### src/rtl/uart_pkg.sv
// Definitions shared by the UART receiver and transmitter so that both ends of the link agree.
// This package holds the FSM state encoding, the frame width and the default bit period.
package uart_pkg;

    localparam int DATA_BITS        = 8;
    localparam int CLKS_PER_BIT_DEF = 16;

    typedef enum logic [2:0] {
        ST_IDLE      = 3'd0,
        ST_START     = 3'd1,
        ST_DATA      = 3'd2,
        ST_PARITY    = 3'd3,
        ST_STOP      = 3'd4,
        ST_WAIT_HIGH = 3'd5
    } rx_state_t;

endpackage

### src/rtl/receiver_rx_sync.sv
// Two-flop synchronizer for the asynchronous serial input.
// Both flops reset to 1 (line idle) so that reset can never look like a start bit.
module rx_sync (
    input  logic clk,
    input  logic rst,
    input  logic i_d,
    output logic o_q
);

    logic r_meta;
    logic r_sync;

    always_ff @(posedge clk or negedge rst) begin
        if (!rst) begin
            r_meta <= 1'b1;
            r_sync <= 1'b1;
        end else begin
            r_meta <= i_d;
            r_sync <= r_meta;
        end
    end

    assign o_q = r_sync;

endmodule

### src/rtl/receiver.sv
// Oversampling UART receiver (8N1) with a one-cycle valid or error strobe per frame.
// Define RX_PARITY_EN to expect one even-parity bit between the data bits and the stop bit.
module receiver
    import uart_pkg::*;
#(
    parameter int CLKS_PER_BIT = CLKS_PER_BIT_DEF
) (
    input  logic       clk,
    input  logic       rst,
    input  logic       rxd,
    output logic [7:0] rx_data,
    output logic       rx_valid,
    output logic       rx_busy,
    output logic       rx_err
);

    localparam int              CW      = $clog2(CLKS_PER_BIT);
    localparam logic [CW-1:0]   HALF_M1 = CW'((CLKS_PER_BIT >> 1) - 1);
    localparam logic [CW-1:0]   FULL_M1 = CW'(CLKS_PER_BIT - 1);
    localparam logic [CW-1:0]   CNT_ONE = CW'(1);
    localparam logic [2:0]      LAST_BIT = 3'(DATA_BITS - 1);

    logic                 w_rxd;
    logic                 w_par_bad;
    rx_state_t            r_state;
    logic [CW-1:0]        r_clk_cnt;
    logic [2:0]           r_bit_cnt;
    logic [DATA_BITS-1:0] r_shift;
    logic [7:0]           r_data;
    logic                 r_valid;
    logic                 r_busy;
    logic                 r_err;
    logic                 w_tick;

    rx_sync u_rx_sync (
        .clk (clk),
        .rst (rst),
        .i_d (rxd),
        .o_q (w_rxd)
    );

    // Every sampling point falls where the down-counter reaches zero.
    assign w_tick = (r_clk_cnt == '0);

`ifdef RX_PARITY_EN
    logic r_par_err;

    always_ff @(posedge clk or negedge rst) begin
        if (!rst) begin
            r_par_err <= 1'b0;
        end else if (r_state == ST_PARITY && w_tick) begin
            r_par_err <= w_rxd ^ (^r_shift);
        end
    end

    assign w_par_bad = r_par_err;
`else
    assign w_par_bad = 1'b0;
`endif

    always_ff @(posedge clk or negedge rst) begin
        if (!rst) begin
            r_state   <= ST_IDLE;
            r_clk_cnt <= '0;
            r_bit_cnt <= '0;
            r_shift   <= '0;
            r_data    <= 8'h00;
            r_valid   <= 1'b0;
            r_busy    <= 1'b0;
            r_err     <= 1'b0;
        end else begin
            r_valid <= 1'b0;
            r_err   <= 1'b0;
            if (!w_tick) begin
                r_clk_cnt <= r_clk_cnt - CNT_ONE;
            end
            case (r_state)
                ST_IDLE: begin
                    if (!w_rxd) begin
                        r_state   <= ST_START;
                        r_bit_cnt <= '0;
                        r_clk_cnt <= HALF_M1;
                        r_busy    <= 1'b1;
                    end
                end
                ST_START: begin
                    if (w_tick) begin
                        if (!w_rxd) begin
                            r_state   <= ST_DATA;
                            r_clk_cnt <= FULL_M1;
                        end else begin
                            // Line came back high before mid-bit: treat as a glitch.
                            r_state <= ST_IDLE;
                            r_busy  <= 1'b0;
                        end
                    end
                end
                ST_DATA: begin
                    if (w_tick) begin
                        r_shift   <= {w_rxd, r_shift[DATA_BITS-1:1]};
                        r_clk_cnt <= FULL_M1;
                        if (r_bit_cnt == LAST_BIT) begin
`ifdef RX_PARITY_EN
                            r_state <= ST_PARITY;
`else
                            r_state <= ST_STOP;
`endif
                        end else begin
                            r_bit_cnt <= r_bit_cnt + 3'd1;
                        end
                    end
                end
`ifdef RX_PARITY_EN
                ST_PARITY: begin
                    if (w_tick) begin
                        r_state   <= ST_STOP;
                        r_clk_cnt <= FULL_M1;
                    end
                end
`endif
                ST_STOP: begin
                    if (w_tick) begin
                        if (w_rxd) begin
                            r_state <= ST_IDLE;
                            r_busy  <= 1'b0;
                            if (w_par_bad) begin
                                r_err <= 1'b1;
                            end else begin
                                r_data  <= r_shift;
                                r_valid <= 1'b1;
                            end
                        end else begin
                            r_err   <= 1'b1;
                            r_state <= ST_WAIT_HIGH;
                        end
                    end
                end
                ST_WAIT_HIGH: begin
                    // A held-low line (break) must not be mistaken for a new start bit.
                    if (w_rxd) begin
                        r_state <= ST_IDLE;
                        r_busy  <= 1'b0;
                    end
                end
                default: begin
                    r_state <= ST_IDLE;
                    r_busy  <= 1'b0;
                end
            endcase
        end
    end

    assign rx_data  = r_data;
    assign rx_valid = r_valid;
    assign rx_busy  = r_busy;
    assign rx_err   = r_err;

endmodule

### config.mk
export PLATFORM = ihp-sg13g2
export DESIGN_NAME = receiver
export DESIGN_NICKNAME = d
export VERILOG_FILES = /design/src/rtl/uart_pkg.sv /design/src/rtl/receiver_rx_sync.sv /design/src/rtl/receiver.sv
export SDC_FILE = /design/constraint.sdc
export NUM_CORES = 1
export LEC_CHECK = 0
export BUFFER_PORTS_ARGS = -buffer_cell sg13g2_buf_2
export CORE_AREA = 18 18 104 107
export CTS_BUF_LIST = sg13g2_buf_16
export DETAILED_ROUTE_END_ITERATION = 12
export DIE_AREA = 0 0 122 125
export MAX_ROUTING_LAYER = Metal4
export PLACE_DENSITY = 0.49
export SYNTH_ARGS = -nofsm -noshare
export SYNTH_HDL_FRONTEND = slang
export SYNTH_HIERARCHICAL = 1
export SYNTH_SLANG_ARGS = --single-unit
### constraint.sdc
create_clock -name clk -period 1.25 [get_ports clk]
set_input_delay 0.125 -clock clk [delete_from_list [all_inputs] [get_ports clk]]
set_output_delay 0.125 -clock clk [all_outputs]
set_load 0.01 [all_outputs]
==> results.sh, run 1 <==
export IMPL_drt_initial_drc_count=54
export IMPL_finalWorstSetupSlack_ps=196
export IMPL_syn_inst=117
export IMPL_core_area_um2=7430
export IMPL_path_clk_slew_ps=20
export IMPL_antennaDiodeCount=0
export IMPL_timing_rr_end="r_bit_cnt[1]"
export IMPL_wirelength_um=3780
export IMPL_cp_startpoint="r_clk_cnt[0]"
export IMPL_grt_pass1_vias=1052
export IMPL_grt_antenna_before_repair=0
export IMPL_antenna_left=0
export IMPL_final_cell_mix="dfrbpq_1 (31), mux2_1 (16), buf_2 (15)"
export IMPL_p_per_area_nw_per_um2=1080
export IMPL_min_path_type="input port to flop"
export IMPL_clock_latency_ps=160
export IMPL_rsz0062_at_grt="false"
export IMPL_worst_setup_path_type="flop to flop"
export IMPL_setup_viol=0
export IMPL_postPlaceCellArea_um2=2630
export IMPL_relSlewSlack_pct=91.1
export IMPL_period_share_pct=84.4
export IMPL_portBuffers=13
export IMPL_taps=0
export IMPL_p_leak_nw=294
export IMPL_crit_required_ps=1270
export IMPL_gp_congestion=0.555
export IMPL_dieWidth_um=122
export IMPL_cp_max_fo=7
export IMPL_r2r_slack_ps=200
export IMPL_critPathArrivalTime_ps=1080
export IMPL_num_vias=963
export IMPL_hpwl_um=2760
export IMPL_cts_resized=0
export IMPL_setup_tns_ps=0
export IMPL_cts_htree_levels=3
export IMPL_vdd_drop_max_mv=3.15
export IMPL_r2r_start="r_clk_cnt[0]"
export IMPL_yosys_warnings=4
export IMPL_holdWs_ps=77.1
export IMPL_io_pins=14
export IMPL_wl_per_cell_um=25.4
export IMPL_cts_tree="built"
export IMPL_grt_max_degree=9
export IMPL_fillCellCount=456
export IMPL_root_buffer="buf_16"
export IMPL_syn_num_nets=120
export IMPL_post_route_util_pct=41.0
export IMPL_cts_sinks=31
export IMPL_cap_violations=0
export IMPL_ys_seq_area_share_pct=61.5
export IMPL_cts_hold_buf=0
export IMPL_status="finished clean"
export IMPL_die_height_um=125
export IMPL_firstDrtPassIters=4
export IMPL_hold_viol=0
export IMPL_avgSynthCellArea_um2=21.1
export IMPL_vias_per_cell=6.46
export IMPL_grt_overflow_total=0
export IMPL_area_delta_synth_final_pct=23.3
export IMPL_cts_buffer_depth=2
export IMPL_cts_made_buffers=9
export IMPL_design_area_um2=3050
export IMPL_mostFrequentLayoutCell="dfrbpq_1"
export IMPL_ys_types=25
export IMPL_clock_skew_ps=2.79
export IMPL_worst_pin_slew_ps=223
export IMPL_syn_cell_area_um2=2470
export IMPL_cp_endpoint="r_bit_cnt[1]"
export IMPL_grt_usage_pct=5.36
export IMPL_drive_gt1_share_pct=20.1
export IMPL_ys_seq_elements=31
export IMPL_cp_start_kind="flop"
export IMPL_drc=0
export IMPL_initial_core_util_pct=33.3
export IMPL_fp_row_count=23
export IMPL_fin_crit_ps=1050
export IMPL_dieArea_um2=15300
export IMPL_multi_input_area_um2=873
export IMPL_clock_fmax_mhz=948
export IMPL_place_ws_ps=203
export IMPL_regArea_um2=1520
export IMPL_drv_fanout=0
export IMPL_reg2regPathDepth=5
export IMPL_cp_end_kind="flop"
export IMPL_grt_pass1_wl_um=6350
export IMPL_postCtsSetupRepairBufs=0
export IMPL_drv_slew=0
export IMPL_nets=153
through the flow:
stage | power [mW] | std cells
after floorplan | 1.80 | 117
after detailed placement | 1.91 | 139
final | 3.29 | 149
after global routing | 3.42 | 149
after global placement | 1.89 | 139
after CTS | 3.32 | 149
worst max-delay path, cell delays in order (launching register included):
cell and delay (ps):
dfrbpq_1 220, nor4_2 200, buf_1 170, nand3_1 120, nor2b_1 100, nor3_1 100
cells in the mapped netlist:
master	number	area (um^2)
nor3_1	3	27.2
nor2b_1	2	18.1
and2_1	3	27.2
nand3_1	9	81.6
mux2_1	16	290
inv_1	1	5.44
buf_1	1	7.26
a221oi_1	1	14.5
nor2_2	1	10.9
nand2_1	4	29.0
nand4_1	1	10.9
or4_2	1	16.3
nor2_1	9	65.3
inv_2	2	14.5
or2_1	1	9.07
nand2b_1	3	27.2
a22oi_1	2	21.7
buf_2	1	9.07
xor2_1	1	14.5
nor4_2	1	21.8
or3_2	1	14.5
o21ai_1	10	90.7
a21oi_1	9	81.6
buf_4	3	43.5
dfrbpq_1	31	1520
routing by layer:
metal   track usage, %  wire length [um]
Metal5               -                 0
Metal4               0                28
Metal3            5.85              1690
Metal2            10.1              2060
cell families (layout without fill, tap and decap cells):
kind of cell    count (synthesis)  in the layout  share of synthesized area [%]
xor+xnor                        1              1                          0.587
compound gates                 22             22                           8.44
mux                            16             16                           11.7
flops                          31             31                           61.5
simple gates                   39             39                           14.5
buf+inv                         8             40                           3.23
layout make-up:
cell class | count | share of cell area [%]
clock buffers | 9 | 13.4
clock inverters | 1 | 0.179
inverters | 3 | 0.655
multi-input cells | 78 | 28.6
flip-flops and latches | 31 | 49.8
repair buffers | 27 | 7.32
power by group:
part           internal, mW  switching, mW
combinational         0.145          0.179
clock                  1.04          0.353
sequential             1.49         0.0834
state kept, by name (all words and copies together) (netlist names):
register and count:
r_bit_cnt 3, r_clk_cnt 4, r_shift 8, r_state 3
rx_busy 1, rx_data 8, rx_err 1, rx_valid 1
u_rx_sync/o_q 1, u_rx_sync/r_meta 1
worst min-delay path by stage:
| stage | slack (ps) | depth (start not counted) | from | to |
|---|---|---|---|---|
| after floorplan | 170 | 1 | rxd | u_rx_sync/r_meta |
| after global placement | 180 | 0 | u_rx_sync/r_meta | u_rx_sync/o_q |
| after detailed placement | 180 | 0 | u_rx_sync/r_meta | u_rx_sync/o_q |
| after CTS | 70 | 2 | rxd | u_rx_sync/r_meta |
| after global routing | 70 | 2 | rxd | u_rx_sync/r_meta |
| final | 80 | 2 | rxd | u_rx_sync/r_meta |
No activity file was read; power rests on OpenSTA's default activity.
==> run 2: changes to the inputs <==
Clock period 1.25 ns to 1.1 ns, I/O delays scaled along.
==> run 2 against run 1 <==
  * Sequential cell count unchanged
  * Power up 14%
  * Highest routed layer unchanged
  * Die area unchanged
  * Cell count up 0.67%
  * Sequential power up 13%
  * Largest power group unchanged
  * Combinational power up 21%
  * Sequential share of layout area down 0.12 points
  * Worst setup slack worse by 120 ps
  * Clock power up 14%
  * Global-route usage about the same
  * Largest cell class unchanged
  * Clock skew down 0.76 ps
  * Critical path type unchanged
  * Register-to-register slack worse by 120 ps
==> results.sh, run 2 (same netlist as run 1, synthesis figures left out) <==
export IMPL_status="finished clean"
export IMPL_min_to="u_rx_sync/r_meta"
export IMPL_place_ws_ps=55.5
export IMPL_io_pins=14
export IMPL_cts_tree="built"
export IMPL_min_path_type="input port to flop"
export IMPL_fin_crit_ps=1030
export IMPL_drive_gt1_share_pct=20.0
export IMPL_vdd_drop_max_mv=4.77
export IMPL_min_path_cells=2
export IMPL_cts_sinks=31
export IMPL_relSlewSlack_pct=91.2
export IMPL_mostFrequentLayoutCell="dfrbpq_1"
export IMPL_nets=154
export IMPL_postPlaceCellArea_um2=2640
export IMPL_period_share_pct=93.4
export IMPL_dieArea_um2=15300
export IMPL_design_area_um2=3060
export IMPL_firstDrtPassIters=4
export IMPL_wirelength_um=3790
export IMPL_cp_end_kind="flop"
export IMPL_antennaDiodeCount=0
export IMPL_clock_fmax_mhz=973
export IMPL_initial_core_util_pct=33.3
export IMPL_grt_pass1_vias=1023
export IMPL_cp_max_fo=8
export IMPL_r2r_slack_ps=70
export IMPL_timing_rr_end="r_shift[2]"
export IMPL_crit_required_ps=1140
export IMPL_reg2regPathDepth=4
export IMPL_core_area_um2=7430
export IMPL_setup_viol=0
export IMPL_root_buffer="buf_16"
export IMPL_antenna_left=0
export IMPL_grt_overflow_total=0
export IMPL_p_leak_nw=295
export IMPL_cts_made_buffers=9
export IMPL_final_cell_mix="dfrbpq_1 (31), mux2_1 (16), buf_2 (15)"
export IMPL_cts_buffer_depth=2
export IMPL_grt_antenna_before_repair=0
export IMPL_rsz0062_at_grt="false"
export IMPL_num_vias=951
export IMPL_post_route_util_pct=41.1
export IMPL_worst_pin_slew_ps=220
export IMPL_worst_setup_path_type="flop to flop"
export IMPL_p_per_area_nw_per_um2=1230
export IMPL_drt_initial_drc_count=62
export IMPL_clock_latency_ps=160
export IMPL_gp_congestion=0.555
export IMPL_path_clk_slew_ps=20
export IMPL_portBuffers=13
export IMPL_cp_start_kind="flop"
export IMPL_wl_per_cell_um=25.3
export IMPL_clock_skew_ps=2.03
export IMPL_cap_violations=0
export IMPL_finalWorstSetupSlack_ps=72.4
export IMPL_holdWs_ps=58.3
export IMPL_drc=0
export IMPL_dieWidth_um=122
export IMPL_fp_row_count=23
export IMPL_drv_fanout=0
export IMPL_hold_viol=0
export IMPL_critPathArrivalTime_ps=1070
export IMPL_taps=0
export IMPL_grt_pass1_wl_um=6190
export IMPL_vias_per_cell=6.34
export IMPL_grt_max_degree=9
export IMPL_hpwl_um=2670
export IMPL_grt_usage_pct=5.34
export IMPL_die_height_um=125
export IMPL_min_from="rxd"
export IMPL_drv_slew=0
export IMPL_area_delta_synth_final_pct=23.6
export IMPL_r2r_start="r_clk_cnt[0]"
export IMPL_cts_htree_levels=3
export IMPL_setup_tns_ps=0
==> run 2: worst max-delay path: stages, from the launching register on <==
cell	delay [ps]
dfrbpq_1	220
nor4_2	210
nand3_1	140
buf_2	170
mux2_1	160
==> run 2: how the worst max path moves through the flow <==
| stage | to | from | slack [ps] | cells after the start |
|---|---|---|---|---|
| after floorplan | r_state[0] | r_clk_cnt[0] | 150 | 5 |
| after global placement | r_bit_cnt[1] | r_clk_cnt[0] | 70 | 5 |
| after detailed placement | r_bit_cnt[1] | r_clk_cnt[0] | 60 | 5 |
| after CTS | r_bit_cnt[1] | r_clk_cnt[0] | 60 | 5 |
| after global routing | r_bit_cnt[1] | r_clk_cnt[0] | 20 | 5 |
| final | r_shift[2] | r_clk_cnt[0] | 70 | 4 |
==> run 2: power breakdown <==
part           total (mW)  switching (mW)  internal, mW
combinational       0.390           0.218         0.172
sequential           1.78          0.0848          1.69
clock                1.59           0.401          1.19
==> run 2: what timing repair did <==
item | in CTS | in global routing
gates resized for setup | 0 | 1
endpoints found under the setup margin | 0 | 1
setup buffers | 0 | 0
hold buffers | 0 | 0
endpoints found under the hold margin | 0 | 0
==> run 2: cell type report <==
| cell class | count | area, um^2 |
|---|---|---|
| Clock inverter | 1 | 5.44 |
| Sequential cell | 31 | 1520 |
| Clock buffer | 9 | 408 |
| Inverter | 3 | 20.0 |
| Multi-Input combinational cell | 78 | 873 |
| Fill cell | 447 | 4370 |
| Timing Repair Buffer | 28 | 230 |
==> run 2: metal layers <==
layer | wire length, um | GRT usage [%]
Metal5 | 0 | -
Metal4 | 44 | 0
Metal3 | 1770 | 6.38
Metal2 | 1970 | 9.39
==> run 2: stage by stage <==
step / instances / total power, mW
after floorplan: 117 / 2.05
after global placement: 140 / 2.16
after CTS: 150 / 3.79
after detailed placement: 140 / 2.17
after global routing: 150 / 3.91
final: 150 / 3.76
==> run 3: changes to the inputs <==
Settings changed: CTS_BUF_LIST sg13g2_buf_16 to default.
==> run 3 against run 2 <==
  * Die area is the same
  * Global-route usage about the same
  * Combinational power hardly changed
  * Design area down 8.6%
  * Critical path type unchanged
==> results.sh, run 3 (same netlist as run 1, synthesis figures left out) <==
export IMPL_crit_required_ps=1200
export IMPL_critical_path_cell_chain="nor4_2 -> nand3_1 -> buf_2 -> mux2_1"
export IMPL_io_pins=14
export IMPL_grt_pass1_wl_um=6250
export IMPL_cts_made_buffers=9
export IMPL_cp_top_family="simple AND/OR/NAND/NOR gates"
export IMPL_setup_viol=0
export IMPL_cp_end_kind="flop"
export IMPL_clock_fmax_mhz=951
export IMPL_clock_skew_ps=3.88
export IMPL_gp_congestion=0.555
export IMPL_cts_sinks=31
export IMPL_vdd_drop_max_mv=4.83
export IMPL_initial_core_util_pct=33.3
export IMPL_status="finished clean"
export IMPL_hold_viol=0
export IMPL_grt_antenna_before_repair=0
export IMPL_period_share_pct=95.6
export IMPL_reg2regPathDepth=4
export IMPL_relSlewSlack_pct=90.6
export IMPL_wirelength_um=3790
export IMPL_worst_setup_path_type="flop to flop"
export IMPL_grt_usage_pct=5.31
export IMPL_design_area_um2=2790
export IMPL_core_area_um2=7430
export IMPL_nets=155
export IMPL_grt_max_degree=9
export IMPL_antenna_left=0
export IMPL_cts_htree_levels=3
export IMPL_wl_metal3_um=1770
export IMPL_slowest_delay_ps=230
export IMPL_drive_gt1_share_pct=19.9
export IMPL_worst_pin_slew_ps=235
export IMPL_path_buf_inv=1
export IMPL_r2r_start="r_clk_cnt[0]"
export IMPL_min_path_type="input port to asynchronous set/reset pin"
export IMPL_path_clk_slew_ps=40
export IMPL_dieWidth_um=122
export IMPL_wirelength_metal2_um=1960
export IMPL_dieArea_um2=15300
export IMPL_portBuffers=13
export IMPL_drt_initial_drc_count=77
export IMPL_grt_overflow_total=0
export IMPL_p_per_area_nw_per_um2=976
export IMPL_setup_tns_ps=0
export IMPL_route_metal4_wl_um=67
export IMPL_hpwl_um=2670
export IMPL_firstDrtPassIters=4
export IMPL_cp_max_fo=8
export IMPL_fin_crit_ps=1050
export IMPL_antennaDiodeCount=0
export IMPL_vias_per_cell=6.36
export IMPL_cp_start_kind="flop"
export IMPL_mostFrequentLayoutCell="dfrbpq_1"
export IMPL_final_cell_mix="dfrbpq_1 (31), mux2_1 (16), buf_2 (15)"
export IMPL_fp_row_count=23
export IMPL_area_delta_synth_final_pct=13.1
export IMPL_cts_tree="built"
export IMPL_drv_fanout=0
export IMPL_cap_violations=0
export IMPL_slowest_stage="dfrbpq_1"
export IMPL_drv_slew=0
export IMPL_die_height_um=125
export IMPL_cts_buffer_depth=2
export IMPL_taps=0
export IMPL_drc=0
export IMPL_clock_latency_ps=210
export IMPL_grt_pass1_vias=1040
export IMPL_root_buffer="buf_4"
export IMPL_critPathArrivalTime_ps=1150
export IMPL_rsz0062_at_grt="false"
export IMPL_holdWs_ps=129
export IMPL_r2r_slack_ps=50
export IMPL_timing_rr_end="r_shift[3]"
export IMPL_p_leak_nw=302
export IMPL_wl_per_cell_um=25.1
export IMPL_postPlaceCellArea_um2=2640
export IMPL_num_vias=960
-- run 3: cell count changes in the layout (fill, tap and decap cells not counted), sizes merged --
cell | before | now
dlygate4sd3 | 0 | 1
-- run 3: per-layer routing --
layer / vias to the layer above / GRT usage, % / part of all wire [%]
Metal5: - / - / 0
Metal2: 442 / 9.09 / 52
Metal4: 0 / 0.0900 / 1.8
Metal1: 504 / - / -
Metal3: 14 / 6.48 / 47
-- run 3: through the flow --
step | utilization [%] | cells | setup WS, ps | power (mW)
after floorplan | - | 117 | 152 | 2.05
after detailed placement | 35.5 | 140 | 55.5 | 2.17
after global routing | 37.6 | 151 | 14.2 | 2.87
after global placement | 35.5 | 140 | 71.0 | 2.16
final | 37.6 | 151 | 48.2 | 2.73
after CTS | 37.6 | 151 | 50.9 | 2.75
-- run 3: power by group --
| part | internal (mW) | switching, mW |
|---|---|---|
| combinational | 0.174 | 0.220 |
| sequential | 1.69 | 0.0852 |
| clock | 0.301 | 0.260 |
| total | 2.16 | 0.565 |
-- run 3: worst max-delay path by stage --
stage                             from            to  slack (ps)  cells past startpoint
after floorplan           r_clk_cnt[0]    r_state[0]         150                      5
after global routing      r_clk_cnt[0]  r_bit_cnt[1]          10                      5
after global placement    r_clk_cnt[0]  r_bit_cnt[1]          70                      5
final                     r_clk_cnt[0]    r_shift[3]          50                      4
after CTS                 r_clk_cnt[0]  r_bit_cnt[1]          50                      5
after detailed placement  r_clk_cnt[0]  r_bit_cnt[1]          60                      5
-- run 3: final cells by class --
class	instances	area, um^2
sequential	31	1520
clock buffer	9	131
multi-input combinational	78	873
clock inverter	1	5.44
timing repair buffer	29	247
inverter	3	20.0
fill	470	4630
-- run 3: repair_timing --
| action | CTS | global route |
|---|---|---|
| setup endpoints to repair | 0 | 1 |
| setup buffers | 0 | 0 |
| gates resized for setup | 0 | 1 |
| hold buffers | 1 | 0 |
| endpoints found under the hold margin | 1 | 0 |
